File: src/rtl/mem_arb_pkg.sv
// Shared types and defaults for the memory fill arbiter.
package mem_arb_pkg;
  localparam int WORD_BYTES          = 2;
  localparam int DEF_NUM_REQ         = 2;
  localparam int DEF_ADDR_W          = 16;
  localparam int DEF_DATA_W          = 16;
  localparam int DEF_BLOCK_WORDS     = 8;

  typedef enum logic [1:0] {
    IDLE  = 2'd0,
    ISSUE = 2'd1,
    DRAIN = 2'd2,
    WRITE = 2'd3
  } state_t;
endpackage

File: src/rtl/arb_picker.sv
// One-hot winner select: search starts at ptr and wraps, first valid requester wins.
module arb_picker
  import mem_arb_pkg::*;
#(
  parameter int NUM_REQ = DEF_NUM_REQ,
  parameter int PTR_W   = 1
) (
  input  logic [NUM_REQ-1:0] req,
  input  logic [PTR_W-1:0]   ptr,
  output logic [NUM_REQ-1:0] pick
);

  // Walk offsets from farthest to nearest so the nearest valid requester overwrites.
  always_comb begin
    int idx;
    pick = '0;
    idx  = 0;
    for (int k = NUM_REQ - 1; k >= 0; k--) begin
      idx = int'(ptr) + k;
      if (idx >= NUM_REQ) idx = idx - NUM_REQ;
      if (req[idx]) begin
        pick      = '0;
        pick[idx] = 1'b1;
      end
    end
  end

endmodule

File: src/rtl/mem_fill_arbiter.sv
// Arbitrates cache block fills / write-throughs onto one memory port.
// Define MEM_ARB_ROUND_ROBIN_EN for round-robin arbitration; fixed priority otherwise.
module mem_fill_arbiter
  import mem_arb_pkg::*;
#(
  parameter int NUM_REQ     = DEF_NUM_REQ,
  parameter int ADDR_W      = DEF_ADDR_W,
  parameter int DATA_W      = DEF_DATA_W,
  parameter int BLOCK_WORDS = DEF_BLOCK_WORDS
) (
  input  logic                             clk,
  input  logic                             rst,
  input  logic [NUM_REQ-1:0]               req_valid,
  input  logic [NUM_REQ-1:0]               req_wr,
  input  logic [NUM_REQ*ADDR_W-1:0]        req_addr,
  input  logic [NUM_REQ*DATA_W-1:0]        req_wdata,
  output logic [NUM_REQ-1:0]               grant,
  output logic                             fill_valid,
  output logic [DATA_W-1:0]                fill_data,
  output logic [$clog2(BLOCK_WORDS)-1:0]   fill_idx,
  output logic [NUM_REQ-1:0]               done,
  output logic                             busy,
  output logic                             mem_enable,
  output logic                             mem_wr,
  output logic [ADDR_W-1:0]                mem_addr,
  output logic [DATA_W-1:0]                mem_wdata,
  input  logic [DATA_W-1:0]                mem_rdata,
  input  logic                             mem_data_valid
);

  localparam int IDX_W = $clog2(BLOCK_WORDS);
  localparam int OFF_W = $clog2(BLOCK_WORDS * WORD_BYTES);
  localparam int PTR_W = (NUM_REQ > 1) ? $clog2(NUM_REQ) : 1;
  localparam logic [IDX_W-1:0] LAST_IDX = IDX_W'(BLOCK_WORDS - 1);

  state_t              state;
  logic [IDX_W-1:0]    iss_cnt;
  logic [IDX_W-1:0]    ret_cnt;
  logic [ADDR_W-1:0]   addr_q;
  logic [DATA_W-1:0]   wdata_q;
  logic [NUM_REQ-1:0]  pick;
  logic [PTR_W-1:0]    ptr;
  logic [ADDR_W-1:0]   sel_addr;
  logic [DATA_W-1:0]   sel_wdata;
  logic                sel_wr;
  logic                in_fill;
  logic                last_ret;
  logic [ADDR_W-1:0]   base;

  arb_picker #(.NUM_REQ(NUM_REQ), .PTR_W(PTR_W)) u_picker (
    .req  (req_valid),
    .ptr  (ptr),
    .pick (pick)
  );

  always_comb begin
    sel_addr  = '0;
    sel_wdata = '0;
    for (int i = 0; i < NUM_REQ; i++) begin
      if (pick[i]) begin
        sel_addr  = req_addr[i*ADDR_W +: ADDR_W];
        sel_wdata = req_wdata[i*DATA_W +: DATA_W];
      end
    end
  end
  assign sel_wr = |(pick & req_wr);

`ifdef MEM_ARB_ROUND_ROBIN_EN
  logic [PTR_W-1:0] ptr_nxt;

  // Pointer holds the index one above the last owner, i.e. where the next search starts.
  always_comb begin
    ptr_nxt = ptr;
    for (int i = 0; i < NUM_REQ; i++) begin
      if (pick[i]) ptr_nxt = (i == NUM_REQ - 1) ? '0 : PTR_W'(i + 1);
    end
  end

  always_ff @(posedge clk) begin
    if (rst) ptr <= '0;
    else if (state == IDLE && |req_valid) ptr <= ptr_nxt;
  end
`else
  assign ptr = '0;
`endif

  assign in_fill    = (state == ISSUE) || (state == DRAIN);
  assign fill_valid = in_fill && mem_data_valid;
  assign last_ret   = fill_valid && (ret_cnt == LAST_IDX);
  assign fill_data  = fill_valid ? mem_rdata : '0;
  assign fill_idx   = ret_cnt;
  assign done       = (last_ret || state == WRITE) ? grant : '0;
  assign busy       = (state != IDLE);
  assign mem_enable = (state == ISSUE) || (state == WRITE);
  assign mem_wr     = (state == WRITE);
  assign base       = {addr_q[ADDR_W-1:OFF_W], {OFF_W{1'b0}}};
  assign mem_addr   = (state == ISSUE) ? (base | {{(ADDR_W-OFF_W){1'b0}}, iss_cnt, 1'b0}) :
                      (state == WRITE) ? addr_q : '0;
  assign mem_wdata  = (state == WRITE) ? wdata_q : '0;

  always_ff @(posedge clk) begin
    if (rst) begin
      state   <= IDLE;
      grant   <= '0;
      addr_q  <= '0;
      wdata_q <= '0;
      iss_cnt <= '0;
      ret_cnt <= '0;
    end else begin
      case (state)
        IDLE: begin
          iss_cnt <= '0;
          ret_cnt <= '0;
          if (|req_valid) begin
            grant   <= pick;
            addr_q  <= sel_addr;
            wdata_q <= sel_wdata;
            state   <= sel_wr ? WRITE : ISSUE;
          end
        end
        ISSUE, DRAIN: begin
          if (state == ISSUE) begin
            iss_cnt <= iss_cnt + 1'b1;
            if (iss_cnt == LAST_IDX) state <= DRAIN;
          end
          if (fill_valid) ret_cnt <= ret_cnt + 1'b1;
          // A short memory latency can finish the block before issue wraps up.
          if (last_ret) begin
            state <= IDLE;
            grant <= '0;
          end
        end
        WRITE: begin
          state <= IDLE;
          grant <= '0;
        end
        default: begin
          state <= IDLE;
          grant <= '0;
        end
      endcase
    end
  end

endmodule
File: config.mk
export PLATFORM = ihp-sg13g2
export DESIGN_NAME = mem_fill_arbiter
export DESIGN_NICKNAME = d
export VERILOG_FILES = /design/src/rtl/mem_arb_pkg.sv /design/src/rtl/arb_picker.sv /design/src/rtl/mem_fill_arbiter.sv
export SDC_FILE = /design/constraint.sdc
export NUM_CORES = 1
export LEC_CHECK = 0
export BUFFER_PORTS_ARGS = -buffer_cell sg13g2_buf_2
export CAP_MARGIN = 20
export CORE_ASPECT_RATIO = 1.2
export CORE_MARGIN = 24
export CORE_UTILIZATION = 52
export CTS_BUF_LIST = sg13g2_buf_4 sg13g2_buf_8
export CTS_CLUSTER_SIZE = 4
export DETAILED_ROUTE_END_ITERATION = 8
export PLACE_DENSITY = 0.94
export SLEW_MARGIN = 15
export SYNTH_ARGS = -nofsm -noshare
export SYNTH_HDL_FRONTEND = slang
export SYNTH_SLANG_ARGS = --single-unit
File: constraint.sdc
create_clock -name clk -period 2.7 [get_ports clk]
set_clock_uncertainty 0.15 [all_clocks]
set_input_delay 0.405 -clock clk [delete_from_list [all_inputs] [get_ports clk]]
set_output_delay 0.405 -clock clk [all_outputs]
set_load 0.02 [all_outputs]
### After elaboration in Yosys (flattened, before gate mapping)

Cells that the tools add are included.
Widths: inputs -> output; s select.

* memories: 0
* ROM bits: 0
* latch bits: 0
* memory bits (writable): 0
* register bits after elaboration: 42
* output and inout bits: 59
* logic and storage cells: 61

* divide/modulo/power cells: 0
* $add $sub $neg: 2
* mux-type cells: 24
* bitwise logic cells: 2
* equality and inequality tests: 11
* shifts and indexed selects: 0
* reduce and logical (&&, ||, !) cells: 16
* multiply operators: 0
* order comparisons: 0

Operators by type and width (count)
* $mux 16: 8
* $mux 2: 10
* $or 16x4->16: 1
* $pmux 2 s3: 2
* $pmux 3 s2: 2
* $ne 2x2->1 const B: 4
* $reduce_and 2->1: 4
* $add 3x1->3 const B: 2
* $eq 3x3->1 const B: 2
* $mux 3: 2
* $ne 3x3->1 const B: 2
* $reduce_or 2->1: 3
* $eq 2x2->1 const B: 2
* $reduce_bool 2->1: 2
* $logic_or 1x1->1: 3
* $reduce_and 3->1: 1
* $and 2x2->2: 1
* $eq 2x1->1 const B: 1
* $logic_and 1x1->1: 2
* $logic_not 2->1: 1

### Depth between registers and ports, before layout

Gate-level depths: netlist (run 1).

* depth after elaboration: 7
* mapped depth: 6

### Hierarchy

From an unflattened synthesis (run 1), not the netlist that was laid out.

* cells, all modules: 287
* area, all modules: 4677.3 µm²

Modules (own cells, without submodules)
* mem_fill_arbiter: cells an instance 283, times used 1, area an instance 4644.6 µm², sequential area each 2057.5 µm²
* arb_picker: cells an instance 4, times used 1, area an instance 32.7 µm², sequential area each 0.0 µm²

### Least setup slack after synthesis (run 1)

No wires, ideal clock.

* kind: input port to output port
* from: input port mem_data_valid
* to: output port done[0]
* path slack: 1.171 ns
* arrival time: 0.974 ns
* path buffers: 1
* stages: 5
* data required time: 2.145 ns
* path through: nand4_1 -> buf_1 -> a21o_1 -> o21ai_1 -> and2_1

* longest elaborated chain between the ends: 4

RTL lines
* from (decl): line mem_fill_arbiter.sv:28 `input logic mem_data_valid`
* $logic_and 1x1->1: line mem_fill_arbiter.sv:88 `assign fill_valid = in_fill && mem_data_valid;`
* $logic_and 1x1->1: line mem_fill_arbiter.sv:89 `assign last_ret = fill_valid && (ret_cnt == LAST_IDX);`
* $logic_or 1x1->1: line mem_fill_arbiter.sv:92 `assign done = (last_ret || state == WRITE) ? grant : '0;`
* $mux 2: line mem_fill_arbiter.sv:92
* to (decl): line mem_fill_arbiter.sv:21 `output logic [NUM_REQ-1:0] done,`

Every way passes these cells.

### Final worst setup path (run 1)

* from: register state[0]
* to: output port fill_data[9]

* longest elaborated chain between the ends: 4
* elaborated cells on any way between the ends: 5

RTL lines
* from (decl): line mem_fill_arbiter.sv:36 `state_t state;`
* from (signal assigned): line mem_fill_arbiter.sv:118 `state <= sel_wr ? WRITE : ISSUE;`
* $eq 2x1->1 or $eq 2x2->1 (tied branches): line mem_fill_arbiter.sv:87 `assign in_fill = (state == ISSUE) || (state == DRAIN);`
* $logic_or 1x1->1 (*): line mem_fill_arbiter.sv:87
* $logic_and 1x1->1 (*): line mem_fill_arbiter.sv:88
* $mux 16 (*): line mem_fill_arbiter.sv:90 `assign fill_data = fill_valid ? mem_rdata : '0;`
* to (decl): line mem_fill_arbiter.sv:19 `output logic [DATA_W-1:0] fill_data,`

Mark *: on every way between the ends. The rest lies on a longest branch, timed or not.

==> impl_metrics.ini, run 1 <==
[worst_setup_path]
path_buf_inv = 4
crit_top_cell = buf_1
cp-end-kind = primary output
worstPathRequired_ns = 2.14
max_stage_delay_ns = 0.24
slowest_stage = dfrbpq_1
start_kind = register
cp_top_family = buffers and inverters
cp_cell_sequence = buf_1 -> xor2_1 -> and2_1 -> buf_1 -> buf_1 -> and2_1 -> buf_2
crit_type = register to primary output
cp.arrival_ns = 1.53
cp_max_fo = 8

[grt]
grt_max_degree = 9
grt_pass1_vias = 2735
grt.overflow.total = 0
grt_pass1_wl_um = 19250
antenna_found_initial = 0
grt_usage = 0.08856

[placed_design]
place_inst = 511
gp_congestion = 0.6253
portBuffers = 145
dp_hpwl_um = 11020
place_ws_ns = 0.8232

[sta]
fin_ws_ns = 0.6102
drv_fanout = 0
max_slew_margin = 0.8438
fin_crit_sh = 0.7740
timing.setup.tns_ns = 0
final_max_slew_viol_count = 0
finalSetupViolations = 0
period_needed_ns = 2.090
tightest_slew_ns = 0.3918
rsz0062_at_grt = false
max_freq_ghz = 0.4785
hold_violations = 0

[cells_and_area]
fin_nets = 609
final_cell_mix = buf_2, dfrbpq_1, tiehi
ff_latch_area_mm2 = 0.002058
multi_input_area_mm2 = 0.002023
num_antenna_cells = 0
final_common_cell = buf_2
synthToLayoutAreaGrowth_pct = 39.01
drive_gt1_frac = 0.2966
stdcell_count = 526
nFillCells = 386

[synth]
synthFlopType = dfrbpq_1
synth_seq_cells = 42
synth_warnings = 1
yosys.area_share.simple = 0.2262
synth_cell_types = 26
synth_seq_area_share = 0.4523
avgSynthCellArea_um2 = 14.26
synth_comb_area_leader = simple AND/OR/NAND/NOR gates
synthCells = 319
synth_mux_area_frac = 0
syn_area_mm2 = 0.004549
synth_compound_area_frac = 0.2154
synth_xor_area_frac = 0.003191

[cts]
numCtsBuffers = 9
cts_setup_buffers = 0
cts_max_path_buffers = 2
ctsHoldBuffers = 0
cts_root_buf = buf_4
insertion_delay_ns = 0.23
cts.htree.levels = 3
cts_tree = built
path_clk_slew_ns = 0.05
cts.sinks = 42
cts_resized = 0

[floorplan]
pin_count = 146
row_count = 26
dieArea_mm2 = 0.02007
start_util = 0.5448
die_w_um = 133.4
core_mm2 = 0.008350
tap_cells = 0
die_h_um = 150.5

[routing]
drtAntennaViolNets = 0
dr.pass1.iters = 4
dr.first_iter.drc_count = 255
vias = 2861
via_per_inst = 5.439
routedWlPerCell_um = 24.73
drc_errors = 0
routed_wl_um = 13010

[job]
cap_violations = 0

[outcome]
status = finished, final reports clean

[power]
p_per_area_mw_per_mm2 = 245.4
p_leak_nw = 164.8
irDropWorstVdd_uv = 2551

[worst_hold_path]
hold_path_class = register to register
## state kept, by name, summed over array words and instances (netlist names)
signal,flops
addr_q,16
wdata_q,16
fill_idx,3
iss_cnt,3
grant,2
state,2
## cells by family (layout without fill, tap and decap cells)
group | Yosys count | after routing
AO/OA/AOI/OAI | 87 | 87
other | 1 | 42
AND/OR/NAND/NOR | 122 | 122
XOR/XNOR | 1 | 1
flip-flops | 42 | 42
buffers and inverters | 66 | 232
## power breakdown
group	total, mW	switching, mW	internal (mW)
clock network	0.278	0.149	0.129
registers	0.952	0.0180	0.934
logic	0.322	0.191	0.132
## cell usage after synthesis, types with 4 or more instances
library cell	count	area [um2]
dfrbpq_1	42	2058
nor2_1	40	290.3
o21ai_1	37	335.7
inv_1	35	190.5
nand2b_1	35	317.5
a221oi_1	32	464.5
buf_1	22	159.7
and2_1	21	190.5
a21oi_1	12	108.9
nand2_1	12	87.09
buf_2	4	36.29
## through the flow
step           cell area (um2)    util  hold WS, ns  power, mW
5_1_grt                   6323  0.7573       0.1771      1.625
6_report                  6323  0.7573       0.1606      1.552
3_3_place_gp              6160  0.7377       0.1436      1.268
3_5_place_dp              6160  0.7377       0.1495      1.283
2_1_floorplan             4846       -       0.1321      1.159
4_1_cts                   6323  0.7573       0.1627      1.556
## worst paths after layout
| kind | start | endpoint | slack [ns] | depth (start not counted) |
|---|---|---|---|---|
| worst max-delay path | state[0] | fill_data[9] | 0.61 | 7 |
| worst min-delay path | addr_q[1] | addr_q[1] | 0.16 | 2 |
| worst max register to register | state[0] | addr_q[12] | 1.21 | 6 |
| worst min register to register | addr_q[1] | addr_q[1] | 0.16 | 2 |
## metal layers
| layer | share of wire | wire length, um | global-route usage |
|---|---|---|---|
| Metal2 | 0.52 | 6730 | 0.2436 |
| Metal3 | 0.43 | 5594 | 0.1257 |
| Metal4 | 0.053 | 685 | 0 |
| Metal5 | 0 | 0 | 0 |
## layout make-up
class                      instances  area share
sequential                        42      0.3254
multi-input combinational        210      0.3199
timing repair buffer             181      0.2494
tie                               42     0.04821
inverter                          36     0.03128
clock buffer                       9     0.02066
clock inverter                     6    0.005165
## tightest hold or removal path: stages, from the launching register on
cell and delay, ns:
dfrbpq_1 0.18, inv_1 0.03, a221oi_1 0.06
Note: power is estimated with default switching activity, not from simulation.
==> run 2: changes to the inputs <==
--- a/config.mk
+++ b/config.mk
@@ -5,15 +5,16 @@
 export SDC_FILE = /design/constraint.sdc
 export NUM_CORES = 1
 export LEC_CHECK = 0
+export ABC_AREA = 1
 export BUFFER_PORTS_ARGS = -buffer_cell sg13g2_buf_2
 export CAP_MARGIN = 20
 export CORE_ASPECT_RATIO = 1.2
 export CORE_MARGIN = 24
-export CORE_UTILIZATION = 52
+export CORE_UTILIZATION = 48
 export CTS_BUF_LIST = sg13g2_buf_4 sg13g2_buf_8
 export CTS_CLUSTER_SIZE = 4
 export DETAILED_ROUTE_END_ITERATION = 8
-export PLACE_DENSITY = 0.94
+export PLACE_DENSITY = 0.89
 export SLEW_MARGIN = 15
 export SYNTH_ARGS = -nofsm -noshare
 export SYNTH_HDL_FRONTEND = slang
==> constraint.sdc (replaced) <==
create_clock -name clk -period 2.15 [get_ports clk]
set_clock_uncertainty 0.15 [all_clocks]
set_input_delay 0.3225 -clock clk [delete_from_list [all_inputs] [get_ports clk]]
set_output_delay 0.3225 -clock clk [all_outputs]
set_load 0.02 [all_outputs]
==> run 2 against run 1 <==
Against the previous run:
- clock power grew 23%
- critical path type unchanged
- via count shrank 8.0%
- die area grew 1.9%
- total power grew 78%
- sequential share of layout area grew 1.2 points
==> impl_metrics.ini, run 2 <==
[outcome]
status = finished, final reports clean

[cts]
cts_root_buf = buf_4
cts_max_path_buffers = 2
cts.sinks = 42
numCtsBuffers = 9
cts_setup_buffers = 0
cts.htree.levels = 3
ctsHoldBuffers = 0
cts_tree = built
path_clk_slew_ns = 0.04
cts_resized = 0
insertion_delay_ns = 0.22

[synth]
synth_top_area_frac = 0.4762
synth_compound_area_frac = 0.2655
synthCells = 298
yosys-top-cells-area = dfrbpq_1, a21oi_1, o21ai_1
synth_seq_cells = 42
synth_warnings = 1
synth_mux_area_frac = 0
synth_common_cells = a21oi_1, dfrbpq_1, o21ai_1, nor2b_1, a22oi_1
synthFlopType = dfrbpq_1
yosys.area_share.simple = 0.1558
avgSynthCellArea_um2 = 14.50
synth_seq_area_share = 0.4762
synth_xor_area_frac = 0.003359
syn_area_mm2 = 0.004322
synth_cell_types = 21
synth_comb_area_leader = compound AO/OA/AOI/OAI gates
post-synth-top-count-cell = a21oi_1
yosys.area.top_type = dfrbpq_1

[worst_hold_path]
hold_path_class = register to register

[floorplan]
die_h_um = 151.9
dieArea_mm2 = 0.02045
pin_count = 146
tap_cells = 0
start_util = 0.5090
core_mm2 = 0.008491
die_w_um = 134.6
row_count = 26

[sta]
finalSetupViolations = 0
final_max_slew_viol_count = 0
timing.setup.tns_ns = 0
max_slew_margin = 0.9036
fin_crit_sh = 0.8000
hold_violations = 0
drv_fanout = 0
period_needed_ns = 1.720
fin_ws_ns = 0.4301
max_freq_ghz = 0.5814
whs_ns = 0.1621
rsz0062_at_grt = false
tightest_slew_ns = 0.2418

[cells_and_area]
fin_nets = 591
ff_latch_area_mm2 = 0.002058
drive_gt1_frac = 0.3169
final_common_cell = buf_2
nFillCells = 426
synthToLayoutAreaGrowth_pct = 41.06
stdcell_count = 508
final_cell_mix = buf_2, a21oi_1, dfrbpq_1, tiehi, o21ai_1
multi_input_area_mm2 = 0.001836
utilization = 0.7179
top_regs = addr_q: 16 flops, wdata_q: 16 flops
num_antenna_cells = 0
finalInstanceArea_mm2 = 0.006096

[placed_design]
gp_congestion = 0.5485
dp_hpwl_um = 10780
place_inst = 493
dpl_cell_area_mm2 = 0.005933
portBuffers = 145
place_ws_ns = 0.6714

[routing]
dr.first_iter.drc_count = 168
drtAntennaViolNets = 0
vias = 2631
routedWlPerCell_um = 25.01
drc_errors = 0
dr.pass1.iters = 4
via_per_inst = 5.179
routed_wl_um = 12710

[grt]
grt_max_degree = 9
grt_pass1_vias = 2583
antenna_found_initial = 0
grt_usage = 0.08333
grt_pass1_wl_um = 18590
grt.overflow.total = 0

[power]
irDropWorstVdd_uv = 6256
p_per_area_mw_per_mm2 = 454.0
p_leak_nw = 186.1
p_total_mw = 2.768

[worst_setup_path]
crit_path_end = mem_addr[1]
crit_type = register to primary output
r2r_start = state[1]
cp-end-kind = primary output
reg2reg_to = addr_q[5]
reg2regPathDepth = 7
start_kind = register
worstPathRequired_ns = 1.68
r2r_setup_slack_ns = 0.63
cp_max_fo = 7
cp.arrival_ns = 1.25
cp-startpoint = state[0]

[job]
cap_violations = 0
run 2: area by class of cell:
| class | instances | share of cell area |
|---|---|---|
| flip-flops and latches | 42 | 0.3375 |
| tie cells | 42 | 0.05000 |
| clock buffers | 9 | 0.02143 |
| repair buffers | 178 | 0.2563 |
| multi-input cells | 200 | 0.3012 |
| inverters | 31 | 0.02827 |
| clock inverters | 6 | 0.005357 |
run 2: layer usage:
| metal | vias to the layer above | routed length [um] | part of all wire | GRT usage |
|---|---|---|---|---|
| Metal5 | - | 0 | 0 | 0 |
| Metal2 | 1150 | 7773 | 0.61 | 0.2372 |
| Metal1 | 1422 | - | - | - |
| Metal3 | 59 | 4581 | 0.36 | 0.1088 |
| Metal4 | 0 | 352 | 0.028 | 0 |
run 2: how the worst min path moves through the flow:
stage	startpoint	to	cells past startpoint
final	iss_cnt[2]	iss_cnt[2]	2
after global placement	iss_cnt[2]	iss_cnt[2]	2
after global routing	req_wdata[26]	wdata_q[10]	3
after floorplan	iss_cnt[2]	iss_cnt[2]	2
after CTS	req_wdata[19]	wdata_q[3]	3
after detailed placement	iss_cnt[2]	iss_cnt[2]	2
run 2: where the power goes:
group	switching (mW)	internal, mW	total (mW)
Clock	0.181	0.162	0.343
Sequential	0.105	1.39	1.50
Combinational	0.565	0.364	0.929
run 2: critical path, cell delays in order (launching register included):
cell and delay (ns):
dfrbpq_1 0.27, buf_1 0.19, nor2b_1 0.24, nand2_1 0.13, o21ai_1 0.07, buf_2 0.13
run 2: logic make-up (layout without fill, tap and decap cells):
group / count (synthesis) / count (layout)
simple gates: 80 / 80
flops: 42 / 42
xor+xnor: 1 / 1
buf+inv: 55 / 224
compound gates: 119 / 119
other cells: 1 / 42
==> run 3: changes to the inputs <==
==> constraint.sdc (replaced) <==
create_clock -name clk -period 1.8 [get_ports clk]
set_clock_uncertainty 0.15 [all_clocks]
set_input_delay 0.27 -clock clk [delete_from_list [all_inputs] [get_ports clk]]
set_output_delay 0.27 -clock clk [all_outputs]
set_load 0.02 [all_outputs]
==> run 3 against run 2 <==
Against the previous run:
- register-to-register slack got worse by 0.29 ns
- clock power increased by 18%
- clock-buffer cell count unchanged
- critical path depth unchanged
- non-clock buffer count increased by 6
- routed wire length increased by 0.53%
- combinational power increased by 19%
- sequential cell count unchanged
- sequential share of layout area decreased by 0.25 points
- core utilization increased by 0.53 points
- first-iteration DRC count increased by 17%
- highest routed layer is now Metal5
==> impl_metrics.ini, run 3 (same netlist as run 2, synthesis figures left out) <==
[outcome]
status = finished, final reports clean

[sta]
finalSetupViolations = 0
timing.setup.tns_ns = 0
tightest_slew_ns = 0.2059
hold_violations = 0
drv_fanout = 0
fin_crit_sh = 0.9327
max_freq_ghz = 0.5956
whs_ns = 0.1153
final_max_slew_viol_count = 0
max_slew_margin = 0.9179
rsz0062_at_grt = false
period_needed_ns = 1.679

[grt]
grt_usage = 0.08612
grt_pass1_vias = 2800
antenna_found_initial = 0
grt_max_degree = 9
grt.overflow.total = 0
grt_pass1_wl_um = 19460

[routing]
via_per_inst = 5.259
vias = 2703
drc_errors = 0
dr.pass1.iters = 4
dr.first_iter.drc_count = 196
drtAntennaViolNets = 0
routed_wl_um = 12770
wl_metal2_um = 7624
routedWlPerCell_um = 24.85
route.metal3.wl_um = 4583
wl_metal4_um = 564

[worst_setup_path]
slowest_stage = dfrbpq_1
cp_cell_sequence = buf_1 -> nand2_2 -> buf_1 -> o21ai_1 -> buf_2
cp-end-kind = primary output
worstPathRequired_ns = 1.38
max_stage_delay_ns = 0.25
reg2regPathDepth = 7
start_kind = register
cp_max_fo = 8
crit_top_cell = buf_1
crit_type = register to primary output
cp.arrival_ns = 1.26

[placed_design]
gp_congestion = 0.5531
dp_hpwl_um = 10970
portBuffers = 145
dpl_cell_area_mm2 = 0.005975
place_inst = 499

[cells_and_area]
drive_gt1_frac = 0.3191
final_cell_mix = buf_2, a21oi_1, dfrbpq_1, tiehi, o21ai_1
fin_nets = 597
num_antenna_cells = 0
finalInstanceArea_mm2 = 0.006142
final_common_cell = buf_2
synthToLayoutAreaGrowth_pct = 42.11
top_regs = addr_q: 16 flops, wdata_q: 16 flops
stdcell_count = 514

[floorplan]
tap_cells = 0
start_util = 0.5090
core_mm2 = 0.008491
dieArea_mm2 = 0.02045
die_h_um = 151.9
row_count = 26
die_w_um = 134.6
pin_count = 146

[cts]
insertion_delay_ns = 0.22
cts_root_buf = buf_4
cts_tree = built
cts.sinks = 42
cts_max_path_buffers = 2
path_clk_slew_ns = 0.05
numCtsBuffers = 9
cts.htree.levels = 3

[worst_hold_path]
hold_path_class = input port to register
whs_path_depth = 3

[power]
p_per_area_mw_per_mm2 = 537.2
irDropWorstVdd_uv = 4683
p_leak_nw = 180.0

[job]
cap_violations = 0
run 3: cell count changes in the layout (fill, tap and decap cells not counted), sizes merged:
cell	change
buf	+6
run 3: per-layer routing:
metal	track usage	part of all wire
Metal2	0.2418	0.60
Metal4	0.005704	0.044
Metal5	0	0.000078
Metal3	0.1105	0.36
run 3: metrics by stage:
| step | setup WS, ns | total power, mW | utilization |
|---|---|---|---|
| after floorplan | 0.4107 | 2.555 | - |
| after global placement | 0.3270 | 2.862 | 0.7036 |
| after detailed placement | 0.2768 | 2.900 | 0.7036 |
| after CTS | 0.01432 | 3.304 | 0.7229 |
| after global routing | 0.01243 | 3.489 | 0.7233 |
| final | 0.1212 | 3.299 | 0.7233 |
run 3: final cells by class:
cell class | count | area [um2]
tie | 42 | 304.8
timing repair buffer | 184 | 1604
fill | 432 | 2350
inverter | 31 | 172.4
clock buffer | 9 | 130.6
multi-input combinational | 200 | 1840
clock inverter | 6 | 32.66
sequential | 42 | 2058
run 3: repair_timing:
item                       4_1_cts  5_1_grt
hold buffers                     0        0
gates resized for setup          0        1
setup buffers                    0        0
setup endpoints to repair        0       18
run 3: worst paths after layout:
kind | startpoint | to | slack (ns)
setup reg to reg | state[1] | wdata_q[2] | 0.34
setup / recovery | state[0] | mem_addr[3] | 0.12
hold reg to reg | iss_cnt[2] | iss_cnt[2] | 0.17
hold / removal | req_addr[25] | addr_q[9] | 0.12
run 3: critical path: cells and delay by family (launching register included):
| family | cells | cell delay [ns] |
|---|---|---|
| DFF | 1 | 0.25 |
| and+or+nand+nor | 1 | 0.17 |
| buffers and inverters | 3 | 0.48 |
| AOI/OAI and AO/OA | 1 | 0.12 |
run 3: power breakdown:
| part | internal, mW | switching, mW |
|---|---|---|
| Combinational | 0.436 | 0.674 |
| Clock | 0.194 | 0.211 |
| Sequential | 1.66 | 0.124 |
| Total | 2.29 | 1.01 |
